--- src/rtl/ad_frame_unpack.sv ---
// Receive-side deserializer: reassembles four consecutive 32-bit words into
// four parallel channel samples, flags malformed frames and counts frames/errors.
module ad_frame_unpack #(
  parameter int DW     = 12,
  parameter int FCNT_W = 16,
  parameter int ECNT_W = 8
) (
  input  logic              clk,
  input  logic              rst_n,
  input  logic [31:0]       ad_ch_in,
  input  logic              valid,
  output logic [DW-1:0]     ch_a,
  output logic [DW-1:0]     ch_b,
  output logic [DW-1:0]     ch_c,
  output logic [DW-1:0]     ch_d,
  output logic              done,
  output logic              pad_err,
  output logic              short_err,
  output logic [FCNT_W-1:0] frame_cnt,
  output logic [ECNT_W-1:0] err_cnt
);

  typedef enum logic {
    IDLE,
    COLLECT
  } state_e;

  state_e              state_q, state_d;
  logic [1:0]          idx_q, idx_d;
  logic [DW-1:0]       shadow_q [3];
  logic [DW-1:0]       shadow_d [3];
  logic                pad_q, pad_d;
  logic [DW-1:0]       ch_a_q, ch_a_d;
  logic [DW-1:0]       ch_b_q, ch_b_d;
  logic [DW-1:0]       ch_c_q, ch_c_d;
  logic [DW-1:0]       ch_d_q, ch_d_d;
  logic                done_q, done_d;
  logic                pad_err_q, pad_err_d;
  logic                short_err_q, short_err_d;
  logic [FCNT_W-1:0]   frame_cnt_q, frame_cnt_d;
  logic [ECNT_W-1:0]   err_cnt_q, err_cnt_d;

  logic [DW-1:0]       payload;
  logic                word_pad;
  logic                last_word;
  logic                abort;
  logic                frame_pad;
  logic                err_inc;

  assign payload   = ad_ch_in[DW-1:0];
  assign word_pad  = |ad_ch_in[31:DW];
  assign last_word = (state_q == COLLECT) && valid && (idx_q == 2'd3);
  assign abort     = (state_q == COLLECT) && !valid;
  assign frame_pad = pad_q | word_pad;
  assign err_inc   = abort || (last_word && frame_pad);

  // State register and all datapath flops.
  always_ff @(posedge clk or negedge rst_n) begin
    if (!rst_n) begin
      state_q     <= IDLE;
      idx_q       <= 2'd0;
      // NOTE: the shadow words are reset too, so a frame can never expose stale data.
      for (int i = 0; i < 3; i++) shadow_q[i] <= '0;
      pad_q       <= 1'b0;
      ch_a_q      <= '0;
      ch_b_q      <= '0;
      ch_c_q      <= '0;
      ch_d_q      <= '0;
      done_q      <= 1'b0;
      pad_err_q   <= 1'b0;
      short_err_q <= 1'b0;
      frame_cnt_q <= '0;
      err_cnt_q   <= '0;
    end else begin
      // NOTE: non-blocking assignments keep every flop sampling pre-edge values.
      state_q     <= state_d;
      idx_q       <= idx_d;
      for (int i = 0; i < 3; i++) shadow_q[i] <= shadow_d[i];
      pad_q       <= pad_d;
      ch_a_q      <= ch_a_d;
      ch_b_q      <= ch_b_d;
      ch_c_q      <= ch_c_d;
      ch_d_q      <= ch_d_d;
      done_q      <= done_d;
      pad_err_q   <= pad_err_d;
      short_err_q <= short_err_d;
      frame_cnt_q <= frame_cnt_d;
      err_cnt_q   <= err_cnt_d;
    end
  end

  // Next-state logic.
  always_comb begin
    // NOTE: defaults first so no path through this block can infer a latch.
    state_d = state_q;
    idx_d   = idx_q;
    unique case (state_q)
      IDLE: begin
        if (valid) begin
          state_d = COLLECT;
          idx_d   = 2'd1;
        end
      end
      COLLECT: begin
        if (!valid || idx_q == 2'd3) begin
          state_d = IDLE;
          idx_d   = 2'd0;
        end else begin
          idx_d = idx_q + 2'd1;
        end
      end
      default: begin
        state_d = IDLE;
        idx_d   = 2'd0;
      end
    endcase
  end

  // Output and datapath logic.
  always_comb begin
    for (int i = 0; i < 3; i++) shadow_d[i] = shadow_q[i];
    pad_d       = pad_q;
    ch_a_d      = ch_a_q;
    ch_b_d      = ch_b_q;
    ch_c_d      = ch_c_q;
    ch_d_d      = ch_d_q;
    done_d      = 1'b0;
    pad_err_d   = 1'b0;
    short_err_d = 1'b0;
    frame_cnt_d = frame_cnt_q;
    err_cnt_d   = err_cnt_q;

    if (valid && idx_q != 2'd3) begin
      for (int i = 0; i < 3; i++) begin
        if (idx_q == 2'(i)) shadow_d[i] = payload;
      end
    end

    // The pad flag restarts with word 0, whichever state accepts it.
    if (valid) begin
      pad_d = (state_q == IDLE) ? word_pad : frame_pad;
    end

    // The fourth word goes straight to ch_d; shadow only holds words 0..2.
    if (last_word) begin
      ch_a_d      = shadow_q[0];
      ch_b_d      = shadow_q[1];
      ch_c_d      = shadow_q[2];
      ch_d_d      = payload;
      done_d      = 1'b1;
      pad_err_d   = frame_pad;
      frame_cnt_d = frame_cnt_q + FCNT_W'(1);
    end

    if (abort) begin
      short_err_d = 1'b1;
      pad_d       = 1'b0;
    end

    if (err_inc && err_cnt_q != '1) begin
      err_cnt_d = err_cnt_q + ECNT_W'(1);
    end
  end

  assign ch_a      = ch_a_q;
  assign ch_b      = ch_b_q;
  assign ch_c      = ch_c_q;
  assign ch_d      = ch_d_q;
  assign done      = done_q;
  assign pad_err   = pad_err_q;
  assign short_err = short_err_q;
  assign frame_cnt = frame_cnt_q;
  assign err_cnt   = err_cnt_q;

endmodule

--- config.mk ---
export PLATFORM = asap7
export DESIGN_NAME = ad_frame_unpack
export DESIGN_NICKNAME = d
export VERILOG_FILES = /design/src/rtl/ad_frame_unpack.sv
export SDC_FILE = /design/constraint.sdc
export NUM_CORES = 1
export LEC_CHECK = 0
export BUFFER_PORTS_ARGS = -buffer_cell BUFx2_ASAP7_75t_R
export CORE_ASPECT_RATIO = 1.2
export CORE_UTILIZATION = 35
export CORNER = TC
export CTS_CLUSTER_DIAMETER = 20
export DETAILED_ROUTE_END_ITERATION = 10
export GPL_ROUTABILITY_DRIVEN = 0
export HOLD_SLACK_MARGIN = 10.0
export PLACE_DENSITY_LB_ADDON = 0.15
export REMOVE_ABC_BUFFERS = 1
export SLEW_MARGIN = 40
export SYNTH_ARGS = -nofsm -noshare
export SYNTH_HDL_FRONTEND = slang
export SYNTH_SLANG_ARGS = --single-unit
--- constraint.sdc ---
# times in ps, capacitances in fF
create_clock -name clk -period 290 [get_ports clk]
set_input_delay 14.5 -clock clk [delete_from_list [all_inputs] [get_ports clk]]
set_output_delay 14.5 -clock clk [all_outputs]
set_load 2 [all_outputs]
Yosys cells after proc, flatten, opt, wreduce, memory -nomap -nowiden:

Cells that the tools add are included.

* register bits: 115
* input port bits: 35
* output and inout bits: 75
* logic and storage cells: 53

* add/sub/neg operators: 3
* equality and inequality tests: 6
* multiplexer cells: 12
* bitwise gates (word level): 2
* reduce and logical (&&, ||, !) cells: 15

Operator list (number)
* $reduce_or A20 Y1: 1
* $add A16 B1 Y16 const B: 1
* $add A8 B1 Y8 const B: 1
* $mux W1: 8
* $ne A8 B8 Y1 const B: 1
* $logic_and A1 B1 Y1: 6
* $reduce_and A2 Y1: 3
* $eq A2 B2 Y1 const B: 2
* $mux W2: 2
* $ne A2 B2 Y1 const B: 2
* $pmux W2 S2: 1
* $add A2 B1 Y2 const B: 1
* $eq A2 B1 Y1 const B: 1
* $logic_not A2 Y1: 1
* $logic_or A1 B1 Y1: 2
* $pmux W1 S2: 1
* $reduce_bool A2 Y1: 1
* $logic_not A1 Y1: 1
* $not A1 Y1: 1
* $or A1 B1 Y1: 1

Depth between registers and ports, before layout:

Gate-level depths: netlist of the first run.

* depth in word-level cells: 5
* depth in mapped cells: 8
* gate-level depth less buffers: 6

Worst setup path before layout of the first run:

Ideal clock, no wire load.

* kind: flip-flop to flip-flop
* start point: register state_q
* end point: register frame_cnt_q[13] (netlist: frame_cnt[13])
* library setup time: 26.7 ps
* arrival: 280.7 ps
* data required time: 263.3 ps
* setup slack: -17.4 ps
* cell stages (with the launch flop): 7
* path buffers: 1
* clock period less this slack: 307.4 ps
* path through: DFFASRHQNx1 -> OR2x2 -> OR5x1 -> OR3x1 -> BUFx6f -> OR4x1 -> XNOR2x1

* longest elaborated chain between the ends: 2

Ends and longest elaborated chain
* start: declaration: line 28 `state_e state_q, state_d;`
* start signal: assignment: line 76 `state_q <= state_d;`
* $logic_and A1 B1 Y1 (2 in a row): line 52 `assign last_word = (state_q == COLLECT) && valid && (idx_q == 2'd3);`
* end signal: assignment: line 87 `frame_cnt_q <= frame_cnt_d;`
* end: declaration: line 40 `logic [FCNT_W-1:0] frame_cnt_q, frame_cnt_d;`

Every way passes these cells.
A chain may end at the register's enable or synchronous reset.

Worst setup path after layout of the first run:

* start point: register idx_q[1]
* end point: register frame_cnt_q[14] (netlist: frame_cnt[14])

* longest elaborated chain between the ends: 2

Ends and longest elaborated chain
* start: declaration: line 29 `logic [1:0] idx_q, idx_d;`
* start signal: assignment: line 77 `idx_q <= idx_d;`
* $eq A2 B2 Y1: line 52
* $logic_and A1 B1 Y1: line 52

Every way passes these cells.

==> qor.txt, run 1 <==
FINAL LAYOUT
--------------------------------------------------------------------------------
Finished Cell Area                                                     101 sq um
Number of antenna repair diodes                                                0
Final Net Count                                                              821
Fraction of final layout cells with drive strength greater than 1          39.3%
Final cell count without fillers                                             913
Post-synthesis to final-layout area growth                                 38.1%

POWER
--------------------------------------------------------------------------------
Overall power after layout                                               2030 uW
Net Sw Power                                                              610 uW
P_leak                                                                 0.0690 uW
Power density normalized to cell area                               20100 nW/um^2
Switching part of the total                                                30.0%
Sequential group share of total power                                      40.6%
Fraction of power consumed by combinational cells                          33.6%
Clock share of power                                                       25.8%
Worst IR Drop VDD                                                        4.42 mV
Design internal power                                                    1420 uW

RUN
--------------------------------------------------------------------------------
Max Cap Viol                                                                   0

RUN STATUS
--------------------------------------------------------------------------------
Violations in the final reports                                     negative setup slack
Status                                                              finished, violations left

PLACE
--------------------------------------------------------------------------------
Setup slack after placement                                             -4.75 ps
DP Cell Count                                                                804
Number of buffers added on ports                                             109
Area of placed instances                                              90.2 sq um
HPWL after detailed placement                                             934 um

YOSYS
--------------------------------------------------------------------------------
Leading cell types by count after synthesis                         DFFASRHQNx1_ASAP7_75t_R, INVx1_ASAP7_75t_R, AO21x1_ASAP7_75t_R
FFs w/ async S/R, synth                                                     100%
Ranking of synthesized cells by area                                DFFASRHQNx1_ASAP7_75t_R, AO21x1_ASAP7_75t_R, OA21x2_ASAP7_75t_R
Share of synthesized area occupied by flip-flops and latches               59.5%
Synthesized area per cell                                            0.157 sq um
Synthesized flop and latch total                                             115
Number of warnings printed during yosys synthesis                              1
Gate count after technology mapping                                          466
Netlist cell types                                                            25
Leading area contributor after synthesis                            DFFASRHQNx1_ASAP7_75t_R
Syn Std Cell Area                                                     73.3 sq um
Dominant synthesized flop cell                                      DFFASRHQNx1_ASAP7_75t_R
Fraction of synthesized cell area taken by the top area cell type          59.5%
Dominant cell by count in the synthesized netlist                   DFFASRHQNx1_ASAP7_75t_R

DETAILED ROUTING
--------------------------------------------------------------------------------
Per-cell routed wire length                                              1.56 um
Routed wire length                                                       1430 um
Total M3 wirelength after detailed routing                                722 um
DRC violations left                                                            0
Detailed-route via count                                                    5033
Remaining antenna violation count                                              0
Via density                                                                 5.51
DR pass1 iterations                                                            3
Length of routed M4 wiring                                                127 um
Iter 0 DRT Violations                                                         52
Wire length on M2                                                         532 um

GRT
--------------------------------------------------------------------------------
First-pass GRT wire length                                               2360 um
Vias in the first global route                                              5090
Total GRT Usage                                                            6.68%
Remaining global-route overflow                                                0
Maximum number of pins on one net before global-route repair                  87

FLOORPLAN
--------------------------------------------------------------------------------
Die Span Y                                                               17.8 um
Top-level I/O count                                                          110
Std-Cell Rows                                                                 58
Effective utilization at floorplan                                         35.5%
Area enclosed by the die boundary                                      271 sq um
CORE AREA                                                              206 sq um
Width of the die                                                         15.2 um

CTS
--------------------------------------------------------------------------------
CTS buffer count                                                              17
Clock transition at path regs                                              13 ps
Root buffer cell                                                    BUFx4_ASAP7_75t_R
CTS tree                                                                   built
H-tree depth                                                                   4
Bufs on Longest Clock Path                                                     2
Number of sinks on the clock net                                             115
Insertion delay of the later-clocked pin in the worst-skew pair            82 ps

STA
--------------------------------------------------------------------------------
Hold Violations, Final                                                         0
Final setup viols                                                              3
Max-Slew Margin vs Limit                                                   54.1%
RSZ-0062 raised after global routing                                         yes
Slew Viols, Final                                                              0
Pin slew with the least headroom to its limit                             147 ps
Minimum hold slack                                                       14.7 ps
Peak Freq                                                               3440 MHz
Period utilization                                                          100%
Fin crit period                                                           291 ps
Setup slack after layout                                               -0.893 ps
Final Skew                                                               5.23 ps

MIN PATH
--------------------------------------------------------------------------------
Class of the tightest hold or removal check                         input port to flop
Hold Startpoint                                                     ad_ch_in[26]

SETUP PATH
--------------------------------------------------------------------------------
Critical path start-end classification                              flop to flop
Largest fanout on the critical path                                            7
Critical Path Source Type                                                   flop
Master of the slowest instance on the critical path                 DFFASRHQNx1_ASAP7_75t_R
Arrival time worst endpoint                                               353 ps
Worst Path Required                                                       352 ps
Cell breakdown of the critical path                                 OR2x2 -> OR5x1 -> OR3x2 -> OR5x1 -> XNOR2x2
Worst Setup End Kind                                                        flop
Start of the worst register-to-register path                            idx_q[1]
Largest incremental delay on the critical path                             59 ps
Launch point of the worst path                                          idx_q[1]
Cell mode on critical path                                          OR5x1_ASAP7_75t_R

power by group through the flow:
stage               Combinational, uW  Clock (uW)  Sequential (uW)
CTS                               687         532              827
finish                            684         525              825
detailed placement                649           0              835
global placement                  645           0              833
floorplan                         429           0              828
global route                      723         548              836
repair_timing:
| action | in CTS | in global routing |
|---|---|---|
| hold buffers | 72 | 4 |
| cloned | 0 | 0 |
| resized for setup | 2 | 0 |
| pin swaps | 5 | 4 |
| setup buffers | 0 | 3 |
| endpoints found under the setup margin | 4 | 6 |
| endpoints found under the hold margin | 169 | 4 |
cell type report:
class | instances | area, sq um
tie cells | 115 | 5.03
multi-input cells | 247 | 24.4
flip-flops and latches | 115 | 43.6
clock inverters | 2 | 0.160
inverters | 82 | 3.63
clock buffers | 28 | 4.94
repair buffers | 208 | 16.0
well taps | 116 | 3.38
fillers | 1096 | 105
final timing paths:
check / endpoint / slack, ps / cells after the start
max in group asynchronous: pad_err / 197 / 7
max reg2reg: frame_cnt[14] / -0.9 / 5
min in group asynchronous: ch_a[7] / 20 / 7
min reg2reg: err_cnt[1] / 64 / 1
max: frame_cnt[14] / -0.9 / 5
min: pad_q / 15 / 5
cell usage in the layout (no fill, tap or decap), types with 7 or more instances in the layout:
cell type,synthesis,final
NOR2x1_ASAP7_75t_R,44,44
BUFx10_ASAP7_75t_R,0,18
OA21x2_ASAP7_75t_R,38,38
OR3x1_ASAP7_75t_R,10,9
BUFx3_ASAP7_75t_R,1,20
BUFx2_ASAP7_75t_R,19,188
DFFASRHQNx1_ASAP7_75t_R,115,115
AND2x2_ASAP7_75t_R,16,16
AO21x1_ASAP7_75t_R,50,50
XNOR2x2_ASAP7_75t_R,14,14
TIEHIx1_ASAP7_75t_R,1,115
INVx1_ASAP7_75t_R,81,80
NAND2x1_ASAP7_75t_R,37,37
XNOR2x1_ASAP7_75t_R,7,7
OR4x1_ASAP7_75t_R,8,8
kinds of logic after synthesis:
kind of cell | Yosys count | synth area share (%)
AO/OA/AOI/OAI | 94 | 12.3
AND/OR/NAND/NOR | 132 | 16.3
XOR/XNOR | 21 | 4.74
buffers and inverters | 103 | 7.12
other | 1 | 0.0597
flip-flops | 115 | 59.5
sequential cells by signal, summed over array words and instances (netlist names):
signal	cells
state_q	1
short_err	1
err_cnt	8
ch_a	12
ch_d	12
pad_err	1
ch_c	12
shadow_q	36
idx_q	2
pad_q	1
done	1
ch_b	12
frame_cnt	16
critical path, delay by kind of cell, from the launching register on:
family,cells,cell delay [ps]
xor+xnor,1,30
flops,1,59
simple gates,4,179
per-layer routing:
| layer | vias up | GRT usage [%] | part of all wire (%) |
|---|---|---|---|
| M6 | 0 | 0 | 0 |
| M7 | - | 0 | 0 |
| M1 | 1968 | - | - |
| M2 | 2773 | 13.7 | 37 |
| M4 | 61 | 3.36 | 8.9 |
| M3 | 231 | 13.8 | 51 |
| M5 | 0 | 2.05 | 2.9 |
metrics by stage:
stage	TNS, ps	util [%]
finish	-1.67	49.0
global placement	-3.40	43.7
floorplan	-16282	-
global route	-34.3	49.0
CTS	-6.00	48.8
detailed placement	-7.65	43.7
(Power assumes the default switching activity.)
==> inputs of run 2 (changes only) <==
CORE_UTILIZATION = 45   (was 35)
CTS_CLUSTER_DIAMETER = default   (was 20)
==> qor.txt, run 2 (synthesis results as in run 1) <==
RUN STATUS
-------------------------------------------------------------------------------------
Status                                                                   finished, violations left   unchanged
Violations in the final reports                                          negative setup slack   unchanged

SETUP PATH
-------------------------------------------------------------------------------------
Worst Setup End Kind                                                             flop   unchanged
Master of the slowest instance on the critical path                      DFFASRHQNx1_ASAP7_75t_R   unchanged
Start of the worst register-to-register path                                  state_q   was idx_q[1]
Top cell family by delay on the critical path                            simple AND/OR/NAND/NOR gates   unchanged
Buffering stage count on the worst path with inverters included                     1   was 0
Capturing point of the worst reg2reg path                                frame_cnt[14]   unchanged
Largest fanout on the critical path                                                 8   was 7
Largest incremental delay on the critical path                                  62 ps   was 59 ps
Critical Path Source Type                                                        flop   unchanged
Capturing instance or port of the critical path                          frame_cnt[14]   unchanged
Launch point of the worst path                                                state_q   was idx_q[1]
Cell breakdown of the critical path                                      OR2x2 -> OR5x1 -> OR3x1 -> BUFx6f -> OR5x1 -> XNOR2x2   was OR2x2 -> OR5x1 -> OR3x2 -> OR5x1 -> XNOR2x2
Reg-to-reg setup timing slack                                                   -8 ps   was -0.9 ps
Critical path depth                                                                 6   was 5
Arrival time worst endpoint                                                    362 ps   was 353 ps
Critical path start-end classification                                   flop to flop   unchanged
Worst Path Required                                                            354 ps   was 352 ps
Cell mode on critical path                                               OR5x1_ASAP7_75t_R   unchanged
Cell count of the worst reg-to-reg path                                             6   was 5

POWER
-------------------------------------------------------------------------------------
P_leak                                                                      0.0695 uW   was 0.0690 uW
Power density normalized to cell area                                    20500 nW/um^2   was 20100 nW/um^2
Worst IR Drop VDD                                                             5.20 mV   was 4.42 mV

GRT
-------------------------------------------------------------------------------------
Remaining global-route overflow                                                     0   unchanged
Grt peak-use layer                                                                 M2   was M3
M4 GRT Util                                                                     4.08%   was 3.36%
Maximum number of pins on one net before global-route repair                       68   was 87
Vias in the first global route                                                   4935   was 5090
First-pass GRT wire length                                                    2250 um   was 2360 um
M2 Use GR                                                                       17.3%   was 13.7%
Fraction of M3 tracks used by global routing                                    15.6%   was 13.8%
Total GRT Usage                                                                 8.07%   was 6.68%

DETAILED ROUTING
-------------------------------------------------------------------------------------
Via density                                                                      5.62   was 5.51
Routed wire length                                                            1380 um   was 1430 um
DRC violations left                                                                 0   unchanged
Remaining antenna violation count                                                   0   unchanged
Detailed-route via count                                                         5056   was 5033
Per-cell routed wire length                                                   1.53 um   was 1.56 um
Iter 0 DRT Violations                                                              81   was 52
DR pass1 iterations                                                                 4   was 3

STA
-------------------------------------------------------------------------------------
Hold Violations, Final                                                              0   unchanged
Final total negative setup slack                                             -16.7 ps   was -1.67 ps
Fin crit period                                                                298 ps   was 291 ps
Slew Viols, Final                                                                   0   unchanged
Period utilization                                                               103%   was 100%
Peak Freq                                                                    3360 MHz   was 3440 MHz
Final Skew                                                                    4.80 ps   was 5.23 ps
Setup slack after layout                                                     -8.01 ps   was -0.893 ps
Final setup viols                                                                   3   unchanged
RSZ-0062 raised after global routing                                              yes   unchanged
Max-Slew Margin vs Limit                                                        64.7%   was 54.1%
Pin slew with the least headroom to its limit                                  113 ps   was 147 ps

CTS
-------------------------------------------------------------------------------------
Insertion delay of the later-clocked pin in the worst-skew pair                 84 ps   was 82 ps
CTS tree                                                                        built   unchanged
Clock transition at path regs                                                   14 ps   was 13 ps
Number of sinks on the clock net                                                  115   unchanged
Bufs on Longest Clock Path                                                          2   unchanged
H-tree depth                                                                        4   unchanged
CTS buffer count                                                                   17   unchanged
Root buffer cell                                                         BUFx4_ASAP7_75t_R   unchanged

FINAL LAYOUT
-------------------------------------------------------------------------------------
Most frequent standard cell in the layout excluding fill and tap cells   BUFx2_ASAP7_75t_R   unchanged
Number of flip-flops under the largest register name                               36   unchanged
Final cell count without fillers                                                  899   was 913
Register containing the most flip-flops in the final layout                  shadow_q   unchanged
Final Net Count                                                                   819   was 821
Finished Cell Area                                                          101 sq um   about the same
Filler cell count                                                                 861   was 1096
Fraction of final layout cells with drive strength greater than 1               39.1%   was 39.3%
Number of antenna repair diodes                                                     0   unchanged
Post-synthesis to final-layout area growth                                      37.9%   was 38.1%
Top library cells by usage in the layout, fill and taps aside            BUFx2_ASAP7_75t_R, DFFASRHQNx1_ASAP7_75t_R, TIEHIx1_ASAP7_75t_R   unchanged

FLOORPLAN
-------------------------------------------------------------------------------------
Width of the die                                                              13.6 um   was 15.2 um
Top-level I/O count                                                               110   unchanged
Effective utilization at floorplan                                              45.8%   was 35.5%
CORE AREA                                                                   160 sq um   was 206 sq um
Std-Cell Rows                                                                      51   was 58
Die Span Y                                                                    16.0 um   was 17.8 um
Area enclosed by the die boundary                                           218 sq um   was 271 sq um

PLACE
-------------------------------------------------------------------------------------
Area of placed instances                                                   89.5 sq um   was 90.2 sq um
Number of buffers added on ports                                                  109   unchanged
DP Cell Count                                                                     789   was 804
HPWL after detailed placement                                                  901 um   was 934 um

RUN
-------------------------------------------------------------------------------------
Max Cap Viol                                                                        0   unchanged

MIN PATH
-------------------------------------------------------------------------------------
Class of the tightest hold or removal check                              input port to asynchronous set/reset pin   was input port to flop

[run 2: cell count changes in the layout (fill, tap and decap cells not counted), sizes merged]
cell | before | now
BUF | 236 | 234
INV | 84 | 86
[run 2: report_power, final]
part | switching (uW) | internal (uW) | total [uW]
clock | 192 | 381 | 573
combinational | 321 | 357 | 678
sequential | 106 | 719 | 824
total | 619 | 1460 | 2080
[run 2: worst min path at each step]
stage                    endpoint  slack, ps  cells after the start
finish              frame_cnt[11]         14                      6
global route         shadow_q[23]         12                      5
CTS                  shadow_q[23]         11                      5
detailed placement  frame_cnt[11]         19                      1
global placement    frame_cnt[11]         19                      1
floorplan                 ch_a[0]         -7                      0
[run 2: routing by layer]
metal | wire length [um] | up-vias
M3 | 682 | 269
M5 | 55 | 0
M4 | 124 | 65
M1 | - | 1962
M6 | 0 | 0
M2 | 513 | 2760
M7 | 0 | -
[run 2: through the flow]
| step | utilization (%) | hold WS (ps) | total power [uW] | setup WS (ps) |
|---|---|---|---|---|
| finish | 63.2 | 13.7 | 2080 | -8.01 |
| global route | 63.2 | 11.5 | 2150 | -12.4 |
| CTS | 63.1 | 10.8 | 2090 | -5.52 |
| detailed placement | 56.0 | 18.6 | 1480 | -6.08 |
| global placement | 56.0 | 18.6 | 1480 | -1.60 |
| floorplan | - | -6.66 | 1260 | -347 |
[run 2: timing repair]
action                                  in CTS  in global routing
setup buffers                                5                  2
endpoints found under the hold margin      169                  0
pin swaps                                    4                  2
hold buffers                                71                  0
resized for setup                            0                  1
endpoints found under the setup margin       1                  8
[run 2: cell type report]
cell class,instances,area [sq um],share of cell area (%)
Timing Repair Buffer,206,15.7,15.6
Multi-Input combinational cell,247,24.4,24.2
Tie cell,115,5.03,4.98
Clock buffer,28,5.37,5.31
Sequential cell,115,43.6,43.1
Tap cell,102,2.97,2.94
Clock inverter,4,0.321,0.317
Inverter,82,3.63,3.59
[run 2: worst reg2reg max path, delay by kind of cell, from the launching register on]
| family | cells | stage delay [ps] |
|---|---|---|
| buf+inv | 1 | 22 |
| simple gates | 4 | 165 |
| xor+xnor | 1 | 31 |
| flops | 1 | 62 |
==> inputs of run 3 (changes only) <==
CTS_BUF_LIST = BUFx8_ASAP7_75t_R   (was default)
==> qor.txt, run 3 (synthesis results as in run 1) <==
RUN STATUS
-------------------------------------------------------------------------------------
Status                                                                   finished, violations left   unchanged
Violations in the final reports                                          negative setup slack   unchanged

FLOORPLAN
-------------------------------------------------------------------------------------
Area enclosed by the die boundary                                           218 sq um   unchanged
Width of the die                                                              13.6 um   unchanged
Die Span Y                                                                    16.0 um   unchanged
Effective utilization at floorplan                                              45.8%   unchanged
CORE AREA                                                                   160 sq um   unchanged
Top-level I/O count                                                               110   unchanged
Std-Cell Rows                                                                      51   unchanged

FINAL LAYOUT
-------------------------------------------------------------------------------------
Final cell count without fillers                                                  871   was 899
Fraction of final layout cells with drive strength greater than 1               36.8%   was 39.1%
Post-synthesis to final-layout area growth                                      33.4%   was 37.9%
Register containing the most flip-flops in the final layout                  shadow_q   unchanged
Filler cell count                                                                 885   was 861
Number of flip-flops under the largest register name                               36   unchanged
Top library cells by usage in the layout, fill and taps aside            BUFx2_ASAP7_75t_R, DFFASRHQNx1_ASAP7_75t_R, TIEHIx1_ASAP7_75t_R   unchanged
Number of antenna repair diodes                                                     0   unchanged
Final standard cell utilization of the core                                     61.1%   was 63.2%
Most frequent standard cell in the layout excluding fill and tap cells   BUFx2_ASAP7_75t_R   unchanged
Final Net Count                                                                   791   was 819

GRT
-------------------------------------------------------------------------------------
Total GRT Usage                                                                 7.95%   was 8.07%
Vias in the first global route                                                   4816   was 4935
Maximum number of pins on one net before global-route repair                       68   unchanged
Remaining global-route overflow                                                     0   unchanged
First-pass GRT wire length                                                    2220 um   was 2250 um

CTS
-------------------------------------------------------------------------------------
CTS tree                                                                        built   unchanged
CTS buffer count                                                                   17   unchanged
Clock transition at path regs                                                   14 ps   about the same
Insertion delay of the later-clocked pin in the worst-skew pair                 62 ps   was 84 ps
Number of sinks on the clock net                                                  115   unchanged
Bufs on Longest Clock Path                                                          2   unchanged
H-tree depth                                                                        4   unchanged
Root buffer cell                                                         BUFx8_ASAP7_75t_R   was BUFx4_ASAP7_75t_R

RUN
-------------------------------------------------------------------------------------
Max Cap Viol                                                                        0   unchanged

STA
-------------------------------------------------------------------------------------
Setup slack after layout                                                     -7.32 ps   was -8.01 ps
Fin crit period                                                                297 ps   was 298 ps
Hold Violations, Final                                                              0   unchanged
Final setup viols                                                                   3   unchanged
Final Skew                                                                    3.41 ps   was 4.80 ps
Max-Slew Margin vs Limit                                                        64.6%   was 64.7%
RSZ-0062 raised after global routing                                              yes   unchanged
Period utilization                                                               103%   about the same
Slew Viols, Final                                                                   0   unchanged
Final total negative setup slack                                             -14.2 ps   was -16.7 ps
Peak Freq                                                                    3360 MHz   about the same
Pin slew with the least headroom to its limit                                  113 ps   about the same

DETAILED ROUTING
-------------------------------------------------------------------------------------
Detailed-route via count                                                         4941   was 5056
Via density                                                                      5.67   was 5.62
Per-cell routed wire length                                                   1.55 um   was 1.53 um
Remaining antenna violation count                                                   0   unchanged
DR pass1 iterations                                                                 4   unchanged
DRC violations left                                                                 0   unchanged
Routed wire length                                                            1350 um   was 1380 um
Iter 0 DRT Violations                                                              90   was 81

SETUP PATH
-------------------------------------------------------------------------------------
Cell mode on critical path                                               OR5x1_ASAP7_75t_R   unchanged
Critical path start-end classification                                   flop to flop   unchanged
Largest fanout on the critical path                                                 8   unchanged
Buffering stage count on the worst path with inverters included                     1   unchanged
Top cell family by delay on the critical path                            simple AND/OR/NAND/NOR gates   unchanged
Start of the worst register-to-register path                                  state_q   unchanged
Capturing point of the worst reg2reg path                                frame_cnt[14]   unchanged
Largest incremental delay on the critical path                                  62 ps   about the same
Critical path depth                                                                 6   unchanged
Arrival time worst endpoint                                                    340 ps   was 362 ps
Cell count of the worst reg-to-reg path                                             6   unchanged
Reg-to-reg setup timing slack                                                   -7 ps   was -8 ps
Worst Path Required                                                            333 ps   was 354 ps
Cell breakdown of the critical path                                      OR2x2 -> OR5x1 -> OR3x1 -> BUFx6f -> OR5x1 -> XNOR2x2   unchanged
Capturing instance or port of the critical path                          frame_cnt[14]   unchanged
Master of the slowest instance on the critical path                      DFFASRHQNx1_ASAP7_75t_R   unchanged
Worst Setup End Kind                                                             flop   unchanged
Critical Path Source Type                                                        flop   unchanged
Launch point of the worst path                                                state_q   unchanged

POWER
-------------------------------------------------------------------------------------
Overall power after layout                                                    1920 uW   was 2080 uW
Worst IR Drop VDD                                                             4.79 mV   was 5.20 mV
P_leak                                                                      0.0649 uW   was 0.0695 uW
Power density normalized to cell area                                    19600 nW/um^2   was 20500 nW/um^2

MIN PATH
-------------------------------------------------------------------------------------
Class of the tightest hold or removal check                              input port to flop   was input port to asynchronous set/reset pin

PLACE
-------------------------------------------------------------------------------------
Setup slack after placement                                                  -6.08 ps   unchanged
HPWL after detailed placement                                                  901 um   unchanged
DP Cell Count                                                                     789   unchanged
Number of buffers added on ports                                                  109   unchanged

==> run 3: timing repair <==
item	CTS	global route
endpoints found under the setup margin	1	6
pin swaps	4	2
setup buffers	5	2
hold buffers	42	1
endpoints found under the hold margin	90	1
resized for setup	0	1
==> run 3: worst reg2reg max path: stages (launching register included) <==
cell                     delay, ps
DFFASRHQNx1_ASAP7_75t_R         62
OR2x2_ASAP7_75t_R               31
OR5x1_ASAP7_75t_R               52
OR3x1_ASAP7_75t_R               33
BUFx6f_ASAP7_75t_R              22
OR5x1_ASAP7_75t_R               48
XNOR2x2_ASAP7_75t_R             31
==> run 3: report_power, final <==
part / internal, uW / switching [uW] / leakage [uW]
Sequential: 718 / 105 / 0.0204
Combinational: 341 / 315 / 0.0388
Clock: 255 / 182 / 0.00570
Total: 1310 / 603 / 0.0649
==> run 3: how the worst min path moves through the flow <==
| stage | from | to | slack [ps] | cells past startpoint |
|---|---|---|---|---|
| final | ad_ch_in[22] | pad_q | 20 | 4 |
| after global routing | ad_ch_in[22] | pad_err | 20 | 4 |
| after CTS | rst_n | frame_cnt[11] | 11 | 4 |
| after detailed placement | rst_n | frame_cnt[11] | 19 | 1 |
| after global placement | rst_n | frame_cnt[11] | 19 | 1 |
| after floorplan | rst_n | ch_a[0] | -7 | 0 |
==> run 3: final cells by class <==
cell class	count	area, sq um	area share, %
tap	102	2.97	3.04
multi-input combinational	247	24.4	25.0
clock buffer	21	3.67	3.76
timing repair buffer	178	13.7	14.0
inverter	82	3.63	3.72
clock inverter	11	0.714	0.731
tie	115	5.03	5.15
sequential	115	43.6	44.6
==> run 3: stage by stage <==
stage | hold WS, ps | area, sq um
after floorplan | -6.66 | 76.6
after global placement | 18.6 | 89.5
after detailed placement | 18.6 | 89.5
after CTS | 11.4 | 97.4
after global routing | 19.6 | 97.7
final | 20.2 | 97.7
==> run 3: metal layers <==
layer | wire length [um] | track usage, %
M5 | 55 | 3.07
M4 | 121 | 3.93
M7 | 0 | 0
M6 | 0 | 0
M3 | 664 | 15.5
M2 | 507 | 16.9
